## src/rtl/data_mem_ws.sv

```systemverilog
// Single-port data memory with a req/ack handshake and configurable wait states.
// A clear sweep after reset zeroes every word before the first access is accepted.
module data_mem_ws #(
    parameter int WIDTH       = 21,
    parameter int ADDR_BITS   = 6,
    parameter int WAIT_STATES = 0
) (
    input  logic                 clk,
    input  logic                 rst,
    input  logic                 req,
    input  logic                 we,
    input  logic [ADDR_BITS-1:0] addr,
    input  logic [WIDTH-1:0]     wdata,
    output logic [WIDTH-1:0]     rdata,
    output logic                 ack,
    output logic                 busy
);

    localparam int DEPTH = 2 ** ADDR_BITS;

    typedef enum logic [1:0] {
        ST_INIT,
        ST_IDLE,
        ST_WAIT
    } state_t;

    state_t               state_q, state_d;
    logic [ADDR_BITS-1:0] ptr_q, ptr_d;
    logic [ADDR_BITS-1:0] addr_q, addr_d;
    logic [3:0]           cnt_q, cnt_d;
    logic                 we_q, we_d;
    logic [WIDTH-1:0]     wdata_q, wdata_d;
    logic [WIDTH-1:0]     rdata_q, rdata_d;
    logic                 ack_q, ack_d;

    logic [WIDTH-1:0]     mem [DEPTH];
    logic                 mem_we;
    logic [ADDR_BITS-1:0] mem_waddr;
    logic [WIDTH-1:0]     mem_wdata;

    always_comb begin
        state_d   = state_q;
        ptr_d     = ptr_q;
        addr_d    = addr_q;
        cnt_d     = cnt_q;
        we_d      = we_q;
        wdata_d   = wdata_q;
        rdata_d   = rdata_q;
        ack_d     = 1'b0;
        mem_we    = 1'b0;
        mem_waddr = ptr_q;
        mem_wdata = '0;
        case (state_q)
            ST_INIT: begin
                mem_we = 1'b1;
                ptr_d  = ptr_q + 1'b1;
                if (&ptr_q) begin
                    state_d = ST_IDLE;
                end
            end
            ST_IDLE: begin
                if (req) begin
                    we_d    = we;
                    addr_d  = addr;
                    wdata_d = wdata;
                    cnt_d   = 4'(WAIT_STATES);
                    state_d = ST_WAIT;
                end
            end
            ST_WAIT: begin
                if (cnt_q != 4'd0) begin
                    cnt_d = cnt_q - 4'd1;
                end else begin
                    // Access edge: only the latched request is used from here on.
                    ack_d   = 1'b1;
                    state_d = ST_IDLE;
                    if (we_q) begin
                        mem_we    = 1'b1;
                        mem_waddr = addr_q;
                        mem_wdata = wdata_q;
                    end else begin
                        rdata_d = mem[addr_q];
                    end
                end
            end
            default: state_d = ST_INIT;
        endcase
    end

    always_ff @(posedge clk or posedge rst) begin
        if (rst) begin
            state_q <= ST_INIT;
            ptr_q   <= '0;
            addr_q  <= '0;
            cnt_q   <= '0;
            we_q    <= 1'b0;
            wdata_q <= '0;
            rdata_q <= '0;
            ack_q   <= 1'b0;
        end else begin
            state_q <= state_d;
            ptr_q   <= ptr_d;
            addr_q  <= addr_d;
            cnt_q   <= cnt_d;
            we_q    <= we_d;
            wdata_q <= wdata_d;
            rdata_q <= rdata_d;
            ack_q   <= ack_d;
        end
    end

    // Gating with rst guarantees an aborted access never reaches the array.
    always_ff @(posedge clk) begin
        if (mem_we && !rst) begin
            mem[mem_waddr] <= mem_wdata;
        end
    end

    assign rdata = rdata_q;
    assign ack   = ack_q;
    assign busy  = (state_q != ST_IDLE);

endmodule
```

## config.mk

```make
export PLATFORM = ihp-sg13g2
export DESIGN_NAME = data_mem_ws
export DESIGN_NICKNAME = d
export VERILOG_FILES = /design/src/rtl/data_mem_ws.sv
export SDC_FILE = /design/constraint.sdc
export NUM_CORES = 1
export LEC_CHECK = 0
export BUFFER_PORTS_ARGS = -buffer_cell sg13g2_buf_2
export CORE_UTILIZATION = 45
export DETAILED_ROUTE_END_ITERATION = 7
export GPL_ROUTABILITY_DRIVEN = 0
export PLACE_DENSITY = 0.62
export SLEW_MARGIN = 40
export SYNTH_ARGS = -nofsm -noshare
export SYNTH_HDL_FRONTEND = slang
export SYNTH_SLANG_ARGS = --single-unit
```

## constraint.sdc

```tcl
create_clock -name clk -period 3.4 [get_ports clk]
set_clock_uncertainty 0.2 [all_clocks]
set_input_delay 0.68 -clock clk [delete_from_list [all_inputs] [get_ports clk]]
set_output_delay 0.68 -clock clk [all_outputs]
set_load 0.1 [all_outputs]
```

Word level (Yosys, flattened, before mapping)
Memories as Yosys holds them, arrays and structs flattened. A register that Yosys moved wholly into a read port is not among the register bits.
Cells that the tools add are included.

operators by class
  add/sub/neg operators = 2
  eq/ne operators = 7
  multiplexer cells = 20
  bitwise gates (word level) = 2
  reductions and logical operators = 10

operators by type and width
  operator                                                               count
  21-bit two-way mux                                                     3
  6-bit two-way mux                                                      3
  3-bit AND reduction                                                    3
  4-bit two-way mux                                                      2
  2-bit != test, second input constant                                   4
  4-bit case mux with 2 select lines                                     1
  6-bit by 1-bit adder with 6-bit output, second input constant          1
  1-bit two-way mux                                                      6
  2-bit two-way mux                                                      3
  2-bit case mux with 3 select lines                                     1
  6-bit AND reduction                                                    1
  4-bit nonzero test                                                     1
  4-bit by 1-bit subtractor with 4-bit output, second input constant     1
  2-bit by 1-bit equality test with 1-bit output, second input constant  1
  2-bit equality test, second input constant                             1
  2-bit zero test                                                        1
  2-bit by 1-bit != test with 1-bit output, second input constant        1
  1-bit inverter                                                         2
  1-bit case mux with 2 select lines                                     1
  2-bit AND reduction                                                    1
  2-bit nonzero test                                                     1
  1-bit logical AND                                                      1
  1-bit zero test                                                        1

storage, ports and cells
  register bits = 41
  bits in writable memories = 1344
  input port bits = 31
  output and inout bits = 23
  logic and storage cells = 49
  memories = 1

memory list
  memory  depth  bits a word  rd ports  clocked after Yosys merged registers in  wr ports  RTL line  text
  mem     64     21           1         1                                        1         36        logic [WIDTH-1:0] mem [DEPTH];

Logic depth before layout (Yosys ltp)
Gate-level depths: netlist (run 1).

  depth after elaboration = 6
  depth in mapped cells = 14
  depth with buffers taken out = 6

Least setup slack after synthesis (run 1)
Ideal clock, no wire load.

  kind = input to register
  start point = input port rst
  end point = memory mem[11][20]
  library setup time = 0.128 ns
  data arrival time = 2.456 ns
  data required time = 3.072 ns
  setup slack = 0.616 ns
  stages = 7
  buffers on the path = 4
  cell sequence = inv_1 buf_2 buf_1 nand4_1 buf_1 buf_2 o21ai_1

on the way
  cells in the longest elaborated chain, start to end = 4

ends and longest elaborated chain
  element                                  RTL line  text
  start, declared                          9         input logic rst,
  1-bit zero test                          114       if (mem_we && !rst) begin
  1-bit logical AND                        114
  1-bit two-way mux                        114
  1-bit two-way mux (implied by the code)  115       mem[mem_waddr] <= mem_wdata;
  end, declared                            36

Every way passes these cells.

Worst setup path in the final report (run 1)
  start point = register state_q[0]
  end point = memory mem[26][20]

on the way
  cells in the longest elaborated chain, start to end = 5
  elaborated cells on any way between the ends = 8
  those cells by class = 1 x eq/ne; 5 x mux; 2 x reduce/logical

ends and longest elaborated chain
  element                                                        RTL line  text
  start, declared                                                27        state_t state_q, state_d;
  start signal, assigned                                         101       state_q <= state_d;
  2-bit equality test / 2-bit zero test (equally long branches)  53        case (state_q)
  1-bit case mux with 2 select lines                             53
  1-bit logical AND                                              114
  1-bit two-way mux                                              114
  1-bit two-way mux (implied by the code)                        115

Several ways; a longest one is shown, not always the timed one.

==> flow_metrics.env, run 1 <==
export IMPL_period_share_pct=90.0
export IMPL_path_cells="nand2b_1 -> or4_1 -> o21ai_1 -> buf_1 -> nand3_1 -> nor2b_2 -> buf_1 -> mux2_1"
export IMPL_synth_area_um2=120000
export IMPL_post_route_cells_drive_above_1_share_pct=7.38
export IMPL_design_die_area_um2=304000
export IMPL_maximum_number_of_pins_on_one_net_before_global_route_repair=17
export IMPL_number_of_instances_in_the_synthesized_netlist=4578
export IMPL_critical_path_start_end_classification="flop to flop"
export IMPL_worst_path_max_delay_cell="sg13g2_nor2b_2"
export IMPL_routed_wire_length_per_instance_um=41.0
export IMPL_first_global_vias=42400
export IMPL_worst_setup_path_startpoint="state_q[0]"
export IMPL_cap_violations=0
export IMPL_cts_sinks=1406
export IMPL_cpLargestDelayFamily="simple AND/OR/NAND/NOR gates"
export IMPL_wirelength_mm=260
export IMPL_cts_setup_buffers=0
export IMPL_std_cell_rows=136
export IMPL_nets=6368
export IMPL_htreeDepth=5
export IMPL_die_height_um=551
export IMPL_cts_tree="done"
export IMPL_yosysSeqAreaShare_pct=57.5
export IMPL_cts_repair_resized=0
export IMPL_synth_avg_cell_area_um2=26.2
export IMPL_drt_iter0_drc=2043
export IMPL_worstSkewPairLatency_ps=440
export IMPL_detailedRoute_firstPassIterationCount=6
export IMPL_setup_worst_path_start_class="flop"
export IMPL_syn2layout_area_growth_pct=17.0
export IMPL_hold_path_class="flop to flop"
export IMPL_io_buffer_count=53
export IMPL_clock_pin_slew_worst_setup_and_hold_paths_ps=20
export IMPL_pwr_density_cell_nw_per_um2=272
export IMPL_post_place_ws_ps=412
export IMPL_groute_usage_overall_pct=10.9
export IMPL_finalHoldViolations=0
export IMPL_route_antenna_remaining_nets=0
export IMPL_irDropWorstVdd_uv=6630
export IMPL_metal3_routed_wl_mm=127
export IMPL_io_pin_count=54
export IMPL_yosys_warnings=1
export IMPL_cp_data_required_time_ps=3520
export IMPL_multi_input_comb_area_um2=44600
export IMPL_critPathMaxFanout=8
export IMPL_antenna_cells=0
export IMPL_reg2reg_from="state_q[0]"
export IMPL_cts_hold_fix_buffers=0
export IMPL_via_per_inst=6.21
export IMPL_core_area_um2=265000
export IMPL_fin_ws_ps=341
export IMPL_end_kind="flop"
export IMPL_slew_headroom_pct=73.5
export IMPL_hp_start="mem[1][3]"
export IMPL_clock_tree_buffer_depth=4
export IMPL_synth_seq_cells=1406
export IMPL_period_needed_ps=3060
export IMPL_grt_first_pass_wirelength_mm=368
export IMPL_fp_dieW_um=551
export IMPL_wl_metal4_mm=5.08
export IMPL_metal2_wl_mm=129
export IMPL_cts_buffers_inserted=225
export IMPL_worst_slew_pin_transition_ps=666
export IMPL_setup_viol_count_final=0
export IMPL_clk_root_buffer_cell="sg13g2_buf_16"
export IMPL_failed_checks="max-fanout violations"
export IMPL_cpMostUsedCell="sg13g2_buf_1"
export IMPL_cp_data_arrival_time_ps=3170
export IMPL_fmax_mhz=327
export IMPL_flop2flop_setup_slack_ps=340
export IMPL_fill_cell_instance_count_of_the_final_layout=13500
export IMPL_ff_latch_area_um2=68900
export IMPL_p_leak_nw=8720
export IMPL_initial_core_util_pct=45.2
export IMPL_route_detailed_drc=0
export IMPL_drv_slew=0
export IMPL_grt_overflow=0
export IMPL_dpl_hpwl_mm=199
export IMPL_timing_critical_path_slowest_cell_delay_ps=540
export IMPL_synth_cell_types=36
export IMPL_max_fanout_violation_count=1
export IMPL_fin_util_pct=52.9
export IMPL_detailroute_via_count=39400
export IMPL_antenna_found_initial=2
export IMPL_grt_setup_unrepaired="false"
export IMPL_cp_buffers_inverters=2
export IMPL_tap_cell_count=0
export IMPL_run_status="complete, but fails checks"
export IMPL_finalSetupTns_ps=0
==> flip-flops by register name (all words and copies together) (netlist names) <==
signal / flops
mem: 1344
rdata: 21
wdata_q: 21
addr_q: 6
ptr_q: 6
cnt_q: 4
state_q: 2
ack: 1
we_q: 1
==> layout make-up <==
| cell class | count | share of cell area [%] |
|---|---|---|
| clock buffers | 241 | 7.79 |
| clock inverters | 1 | 0.00517 |
| inverters | 10 | 0.0401 |
| multi-input cells | 2610 | 31.8 |
| flip-flops and latches | 1406 | 49.1 |
| tie cells | 1344 | 6.95 |
| repair buffers | 740 | 4.32 |
==> path summary, 6_finish.rpt <==
kind                          endpoint  cells after the start
max                        mem[26][20]                      8
min                          mem[1][3]                      2
max reg2reg                mem[26][20]                      8
min reg2reg                  mem[1][3]                      2
max in group asynchronous  wdata_q[12]                      7
min in group asynchronous    rdata[15]                      3
==> layer usage <==
metal	global-route usage (%)	vias to the layer above	part of all wire, %
Metal1	-	20200	-
Metal2	24.3	18600	49
Metal3	19.4	633	49
Metal4	0.173	12	1.9
Metal5	0	-	0.021
==> power breakdown <==
part,internal [mW],switching [mW],total [mW]
combinational,0.0129,0.198,0.211
sequential,22.4,0,22.4
clock,10.3,5.19,15.5
==> synth_stat cells, drive strengths merged <==
cell type	n	area, µm²
mux4	335	12800
nand3	33	299
nor2b	27	256
dfrbpq	1406	68900
nor3	22	200
nand2b	63	572
nand2	277	2010
buf	551	6350
nand3b	4	50.8
a21oi	12	109
or2	5	45.4
xnor2	4	58.1
tiehi	1	7.26
nand4	16	174
and3	3	38.1
and2	47	426
a21o	2	25.4
nor2	119	954
xor2	2	29.0
a221oi	15	218
inv	10	56.2
o21ai	285	2590
nor4	27	305
or4	3	43.5
a22oi	48	521
and4	1	14.5
mux2	1260	22900
==> metrics by stage <==
stage	power [mW]	cell area [µm²]	std cells	hold WS, ps
final	38.1	140000	6352	81.7
after global routing	38.8	140000	6352	70.7
after CTS	38.1	140000	6352	83.3
after detailed placement	22.8	129000	6110	75.7
after global placement	22.8	129000	6110	71.4
after floorplan	22.7	130000	5921	62.2
==> logic make-up (layout without fill, tap and decap cells) <==
group | count (synthesis) | count (layout) | share of synthesized area, %
other | 1 | 1344 | 0.00606
AOI/OAI and AO/OA | 362 | 362 | 2.89
muxes | 1595 | 1595 | 29.7
xor gates and xnor gates | 6 | 6 | 0.0727
buffers and inverters | 561 | 992 | 5.35
DFF | 1406 | 1406 | 57.5
and+or+nand+nor | 647 | 647 | 4.50
==> tightest hold or removal path: cells and delay by family (launching register included) <==
family / cells / cell delay [ps]
simple gates: 1 / 30
flops: 1 / 170
compound gates: 1 / 40
==> cells in the final DEF, fill, tap and decap left out, drive strengths merged, types with 16 or more instances in the layout <==
cell,instances
tiehi,1344
a22oi,48
and2,47
nor4,27
buf,981
mux2,1260
nand2b,63
nor2b,27
nor3,22
nand3,33
dfrbpq,1406
mux4,335
nor2,119
nand4,16
nand2,277
o21ai,285
No activity file was read; power rests on OpenSTA's default activity.
==> inputs of run 2 (changes only) <==
CORE_ASPECT_RATIO = 0.5   (was default)
TNS_END_PERCENT = 5   (was default)
==> run 2 against run 1 <==
The run still ends with max-fanout violations unresolved. Register-to-register slack improved by 80 ps. Design area decreased by 0.10%. Flip-flop and latch count stayed put. Clock-buffer cell count unchanged. Sequential power is essentially flat. Wire length up 0.64%. Non-clock buffer count shrank 46. Cell count down 0.72%. Sequential share of layout area hardly changed. First-iteration DRC count shrank 12%. Power grew 0.15%. Critical path depth up 2. Critical path type unchanged. Largest cell class unchanged. Largest power group unchanged.
==> flow_metrics.env, run 2 (same netlist as run 1, synthesis figures left out) <==
export IMPL_run_status="complete, but fails checks"
export IMPL_failed_checks="max-fanout violations"
export IMPL_syn2layout_area_growth_pct=16.9
export IMPL_detailroute_via_count=39800
export IMPL_worst_hold_path_num_cells=2
export IMPL_grt_overflow=0
export IMPL_largest_register="mem"
export IMPL_rr_endpoint="mem[12][9]"
export IMPL_groute_usage_overall_pct=10.8
export IMPL_route_detailed_drc=0
export IMPL_path_cells="nand2b_1 -> or4_1 -> buf_1 -> mux2_1 -> buf_1 -> nand4_1 -> buf_2 -> buf_1 -> nand2_1 -> o21ai_1"
export IMPL_io_buffer_count=53
export IMPL_cts_sinks=1406
export IMPL_cellInternalPower_mw=32.7
export IMPL_maximum_number_of_pins_on_one_net_before_global_route_repair=17
export IMPL_pwr_density_cell_nw_per_um2=272
export IMPL_critPathMaxFanout=8
export IMPL_fin_worst_hold_slack_ps=81.0
export IMPL_initial_core_util_pct=45.3
export IMPL_fmax_mhz=336
export IMPL_cap_violations=0
export IMPL_nets=6322
export IMPL_cts_repair_resized=0
export IMPL_worstSetupPathDepth=10
export IMPL_cp_buffers_inverters=4
export IMPL_switchingPower_mw=5.44
export IMPL_number_of_flip_flops_under_the_largest_register_name=1344
export IMPL_io_pin_count=54
export IMPL_fill_cell_instance_count_of_the_final_layout=13500
export IMPL_dpl_hpwl_mm=201
export IMPL_std_cell_rows=96
export IMPL_reg2reg_from="state_q[1]"
export IMPL_grt_setup_unrepaired="false"
export IMPL_timing_critical_path_slowest_cell_delay_ps=680
export IMPL_clk_root_buffer_cell="sg13g2_buf_16"
export IMPL_clock_tree_buffer_depth=4
export IMPL_die_height_um=400
export IMPL_htreeDepth=5
export IMPL_p_leak_nw=8710
export IMPL_drt_iter0_drc=1807
export IMPL_core_area_um2=265000
export IMPL_post_route_cells_drive_above_1_share_pct=7.74
export IMPL_end_kind="flop"
export IMPL_wirelength_mm=262
export IMPL_period_share_pct=87.6
export IMPL_drv_slew=0
export IMPL_worst_path_max_delay_cell="sg13g2_nand4_1"
export IMPL_power_switching_share_pct=14.3
export IMPL_antenna_cells=0
export IMPL_worst_slew_pin_transition_ps=794
export IMPL_grt_first_pass_wirelength_mm=374
export IMPL_post_layout_nonfiller_instances=6306
export IMPL_worst_hold_path_endpoint="mem[11][1]"
export IMPL_power_frac_comb_pct=0.6
export IMPL_routed_wire_length_per_instance_um=41.6
export IMPL_r2r_cells=10
export IMPL_cts_buffers_inserted=225
export IMPL_fp_dieW_um=765
export IMPL_irDropWorstVdd_uv=5250
export IMPL_cp_data_arrival_time_ps=3090
export IMPL_design_die_area_um2=306000
export IMPL_tap_cell_count=0
export IMPL_setup_worst_path_start_class="flop"
export IMPL_flop2flop_setup_slack_ps=420
export IMPL_cp_data_required_time_ps=3510
export IMPL_cts_setup_buffers=0
export IMPL_setup_viol_count_final=0
export IMPL_finalSetupTns_ps=0
export IMPL_route_antenna_remaining_nets=0
export IMPL_p_seq_share_pct=58.7
export IMPL_placed_cells_incl_taps=6064
export IMPL_critical_path_start_end_classification="flop to flop"
export IMPL_worstSkewPairLatency_ps=450
export IMPL_layout_common_cells="sg13g2_dfrbpq_1 (1406), sg13g2_tiehi (1344), sg13g2_mux2_1 (1260)"
export IMPL_antenna_found_initial=1
export IMPL_cts_hold_fix_buffers=0
export IMPL_first_global_vias=43500
export IMPL_pwr_share_clk_pct=40.7
export IMPL_cpMostUsedCell="sg13g2_buf_1"
export IMPL_period_needed_ps=2980
export IMPL_finalHoldViolations=0
export IMPL_layout_commonest_cell="sg13g2_dfrbpq_1"
export IMPL_detailedRoute_firstPassIterationCount=6
export IMPL_via_per_inst=6.31
export IMPL_hp_start="mem[11][1]"
export IMPL_slew_headroom_pct=68.3
export IMPL_clock_pin_slew_worst_setup_and_hold_paths_ps=20
export IMPL_max_fanout_violation_count=1
export IMPL_cpLargestDelayFamily="simple AND/OR/NAND/NOR gates"
export IMPL_cts_tree="done"
export IMPL_hold_path_class="flop to flop"
## run 2: changes by cell type in the layout (fill, tap and decap cells not counted)
cell          change
sg13g2_buf_1     -65
sg13g2_buf_8      +9
sg13g2_buf_2      +5
sg13g2_buf_4      +5
## run 2: worst max-delay path by stage
stage	startpoint	end	slack, ps
2_1_floorplan	rst	mem[11][20]	620
3_3_place_gp	state_q[0]	mem[19][19]	560
3_5_place_dp	state_q[1]	mem[12][0]	480
4_1_cts	state_q[1]	mem[9][3]	450
5_1_grt	state_q[1]	mem[12][10]	290
6_report	state_q[1]	mem[12][9]	420
## run 2: power by group through the flow
stage	combinational (mW)	sequential, mW	clock (mW)
after CTS	0.188	22.4	15.6
after global placement	0.187	22.6	0
after detailed placement	0.188	22.6	0
after floorplan	0.162	22.6	0
final	0.219	22.4	15.5
after global routing	0.255	22.4	16.1
## run 2: stage by stage
stage	setup slack (ps)	util [%]	total power, mW	instance area [µm²]
2_1_floorplan	616	-	22.7	130000
3_3_place_gp	556	48.8	22.8	129000
3_5_place_dp	479	48.8	22.8	129000
4_1_cts	451	53.0	38.2	140000
5_1_grt	293	53.0	38.8	140000
6_report	421	53.0	38.2	140000
## run 2: worst register-to-register path: stages, from the launching register on
cell,delay [ps]
sg13g2_dfrbpq_1,230
sg13g2_nand2b_1,210
sg13g2_or4_1,330
sg13g2_buf_1,210
sg13g2_mux2_1,220
sg13g2_buf_1,160
sg13g2_nand4_1,680
sg13g2_buf_2,310
sg13g2_buf_1,170
sg13g2_nand2_1,70
sg13g2_o21ai_1,50
## run 2: metal layers
layer / track usage [%] / routed length, µm / vias up
Metal1: - / - / 20100
Metal2: 24.1 / 130000 / 19100
Metal3: 19.3 / 128000 / 584
Metal4: 0.171 / 4450 / 20
Metal5: 0 / 127 / -
## run 2: cell type report
cell class,count,area (µm²),area share [%]
Sequential cell,1406,68900,49.2
Inverter,10,56.2,0.0401
Multi-Input combinational cell,2610,44600,31.8
Clock buffer,241,10900,7.80
Tie cell,1344,9750,6.96
Clock inverter,1,7.26,0.00518
Timing Repair Buffer,694,5920,4.23
==> inputs of run 3 (changes only) <==
ABC_AREA = 1   (was default)
CORE_ASPECT_RATIO = default   (was 0.5)
PLACE_DENSITY = 0.61   (was 0.62)
==> run 3 against run 2 <==
The run still ends with max-fanout violations unresolved. Design area rose by 6.4%. Synthesized cell count grew 77%. Sequential power up 6%. Clock-buffer cell count stayed put. Largest cell class unchanged.
==> flow_metrics.env, run 3 <==
export IMPL_flop2flop_setup_slack_ps=480
export IMPL_clk_root_buffer_cell="sg13g2_buf_16"
export IMPL_cts_hold_fix_buffers=0
export IMPL_post_route_cells_drive_above_1_share_pct=8.18
export IMPL_cp_data_required_time_ps=3500
export IMPL_ff_latch_area_um2=68900
export IMPL_post_synth_mux_area_share_pct=0.288
export IMPL_via_per_inst=5.87
export IMPL_grt_overflow=0
export IMPL_clock_pin_slew_worst_setup_and_hold_paths_ps=20
export IMPL_syn2layout_area_growth_pct=12.6
export IMPL_pwr_density_cell_nw_per_um2=348
export IMPL_synthFlopType="sg13g2_dfrbpq_1"
export IMPL_tap_cell_count=0
export IMPL_die_height_um=578
export IMPL_dpl_hpwl_mm=235
export IMPL_synth_compound_gate_area_share_pct=12.3
export IMPL_setup_viol_count_final=0
export IMPL_setup_worst_path_start_class="flop"
export IMPL_synth_comb_area_leader="simple AND/OR/NAND/NOR gates"
export IMPL_failed_checks="max-fanout violations"
export IMPL_synthXorXnorAreaFrac_pct=0.0548
export IMPL_finalSetupTns_ps=0
export IMPL_htreeDepth=5
export IMPL_metal3_routed_wl_mm=143
export IMPL_fill_cell_instance_count_of_the_final_layout=16900
export IMPL_detailroute_via_count=59500
export IMPL_synth_top_area_share_pct=52.0
export IMPL_groute_usage_overall_pct=11.5
export IMPL_grt_setup_unrepaired="false"
export IMPL_antenna_found_initial=3
export IMPL_initial_core_util_pct=45.2
export IMPL_synth_most_common_cell="sg13g2_nand2_1"
export IMPL_yosysSeqAreaShare_pct=52.0
export IMPL_io_buffer_count=53
export IMPL_p_total_mw=51.9
export IMPL_worstSkewPairLatency_ps=440
export IMPL_synth_avg_cell_area_um2=16.4
export IMPL_largest_register="mem"
export IMPL_fmax_mhz=343
export IMPL_cts_repair_resized=0
export IMPL_layout_common_cells="sg13g2_nand2_1 (1887), sg13g2_o21ai_1 (1534), sg13g2_dfrbpq_1 (1406)"
export IMPL_io_pin_count=54
export IMPL_finalHoldViolations=0
export IMPL_yosys_top_cells_area="sg13g2_dfrbpq_1 (52%), sg13g2_o21ai_1 (11%), sg13g2_nand2_1 (10%), sg13g2_nand3_1 (5.7%), sg13g2_buf_8 (3.9%)"
export IMPL_first_global_vias=59200
export IMPL_cts_buffers_inserted=225
export IMPL_yosys_area_top_type="sg13g2_dfrbpq_1"
export IMPL_fp_dieW_um=578
export IMPL_design_die_area_um2=334000
export IMPL_metal2_wl_mm=151
export IMPL_core_area_um2=293000
export IMPL_synth_top_cells_by_count="sg13g2_nand2_1 (1887), sg13g2_o21ai_1 (1534), sg13g2_dfrbpq_1 (1406), sg13g2_nand3_1 (827), sg13g2_nand2b_1 (367)"
export IMPL_detailedRoute_firstPassIterationCount=5
export IMPL_slew_headroom_pct=71.6
export IMPL_irDropWorstVdd_uv=18300
export IMPL_multi_input_comb_area_um2=47900
export IMPL_yosys_area_share_simple_pct=23.5
export IMPL_layout_commonest_cell="sg13g2_nand2_1"
export IMPL_run_status="complete, but fails checks"
export IMPL_cts_sinks=1406
export IMPL_end_kind="flop"
export IMPL_wl_metal4_mm=12.2
export IMPL_wirelength_mm=306
export IMPL_drt_iter0_drc=3449
export IMPL_routed_wire_length_per_instance_um=30.2
export IMPL_critical_path_start_end_classification="flop to flop"
export IMPL_yosys_warnings=1
export IMPL_period_share_pct=85.7
export IMPL_route_detailed_drc=0
export IMPL_synth_area_um2=132000
export IMPL_maximum_number_of_pins_on_one_net_before_global_route_repair=17
export IMPL_cts_tree="done"
export IMPL_grt_first_pass_wirelength_mm=448
export IMPL_critPathMaxFanout=8
export IMPL_drv_slew=0
export IMPL_synth_cell_types=27
export IMPL_cp_data_arrival_time_ps=3020
export IMPL_cap_violations=0
export IMPL_std_cell_rows=143
export IMPL_synth_seq_cells=1406
export IMPL_nets=10100
export IMPL_route_antenna_remaining_nets=0
export IMPL_worst_slew_pin_transition_ps=711
export IMPL_hold_path_class="flop to flop"
export IMPL_number_of_flip_flops_under_the_largest_register_name=1344
export IMPL_clock_tree_buffer_depth=4
export IMPL_p_leak_nw=9690
export IMPL_number_of_instances_in_the_synthesized_netlist=8089
export IMPL_cts_setup_buffers=0
export IMPL_period_needed_ps=2920
export IMPL_max_fanout_violation_count=3
==> run 3: cell type report <==
| cell class | count | share of cell area, % |
|---|---|---|
| Antenna cell | 8 | 0.0292 |
| Clock buffer | 241 | 7.33 |
| Inverter | 324 | 1.19 |
| Sequential cell | 1406 | 46.2 |
| Clock inverter | 1 | 0.00487 |
| Tie cell | 1344 | 6.54 |
| Multi-Input combinational cell | 5560 | 32.1 |
| Timing Repair Buffer | 1253 | 6.60 |
==> run 3: logic make-up after synthesis <==
family | Yosys count
simple gates | 3743
buf+inv | 1122
compound gates | 1791
other cells | 1
mux | 21
flops | 1406
xor+xnor | 5
==> run 3: metal layers <==
layer,global-route usage (%),part of all wire [%],vias up
Metal2,26.5,49,27800
Metal5,0,0.027,-
Metal1,-,-,30300
Metal4,0.374,4.0,18
Metal3,19.7,47,1394
==> run 3: metrics by stage <==
stage | cell area (µm²) | setup WS (ps) | util [%] | std cells | hold slack (ps)
after floorplan | 142000 | 1220 | - | 9432 | 60.5
after global placement | 138000 | 551 | 47.1 | 9884 | 74.6
after detailed placement | 138000 | 512 | 47.2 | 9887 | 78.3
after CTS | 149000 | 512 | 50.9 | 10100 | 59.8
after global routing | 149000 | 271 | 50.9 | 10100 | 61.4
final | 149000 | 485 | 50.9 | 10100 | 84.5
==> run 3: critical path, stage by stage, from the launching register on <==
cell and delay [ps]:
sg13g2_dfrbpq_1 200, sg13g2_inv_1 60, sg13g2_nor2_2 90, sg13g2_inv_1 80
sg13g2_nor2_2 110, sg13g2_nand2_2 200, sg13g2_buf_2 170, sg13g2_o21ai_1 230
sg13g2_nand2_2 120, sg13g2_nor2_2 460, sg13g2_nand2_2 340, sg13g2_buf_1 210
sg13g2_buf_1 180, sg13g2_o21ai_1 130
==> run 3: worst paths after layout <==
check                      startpoint           to  cells after the start
hold reg to reg            mem[22][0]   mem[22][0]                      2
hold / removal             mem[22][0]   mem[22][0]                      2
setup reg to reg           state_q[1]  mem[34][19]                     13
setup / recovery           state_q[1]  mem[34][19]                     13
min in group asynchronous         rst          ack                      2
max in group asynchronous         rst  wdata_q[20]                      6
==> run 3: where the power goes <==
group	total, mW	internal [mW]	switching, mW
combinational	12.6	3.62	8.95
clock	15.6	10.3	5.30
sequential	23.7	23.3	0.345
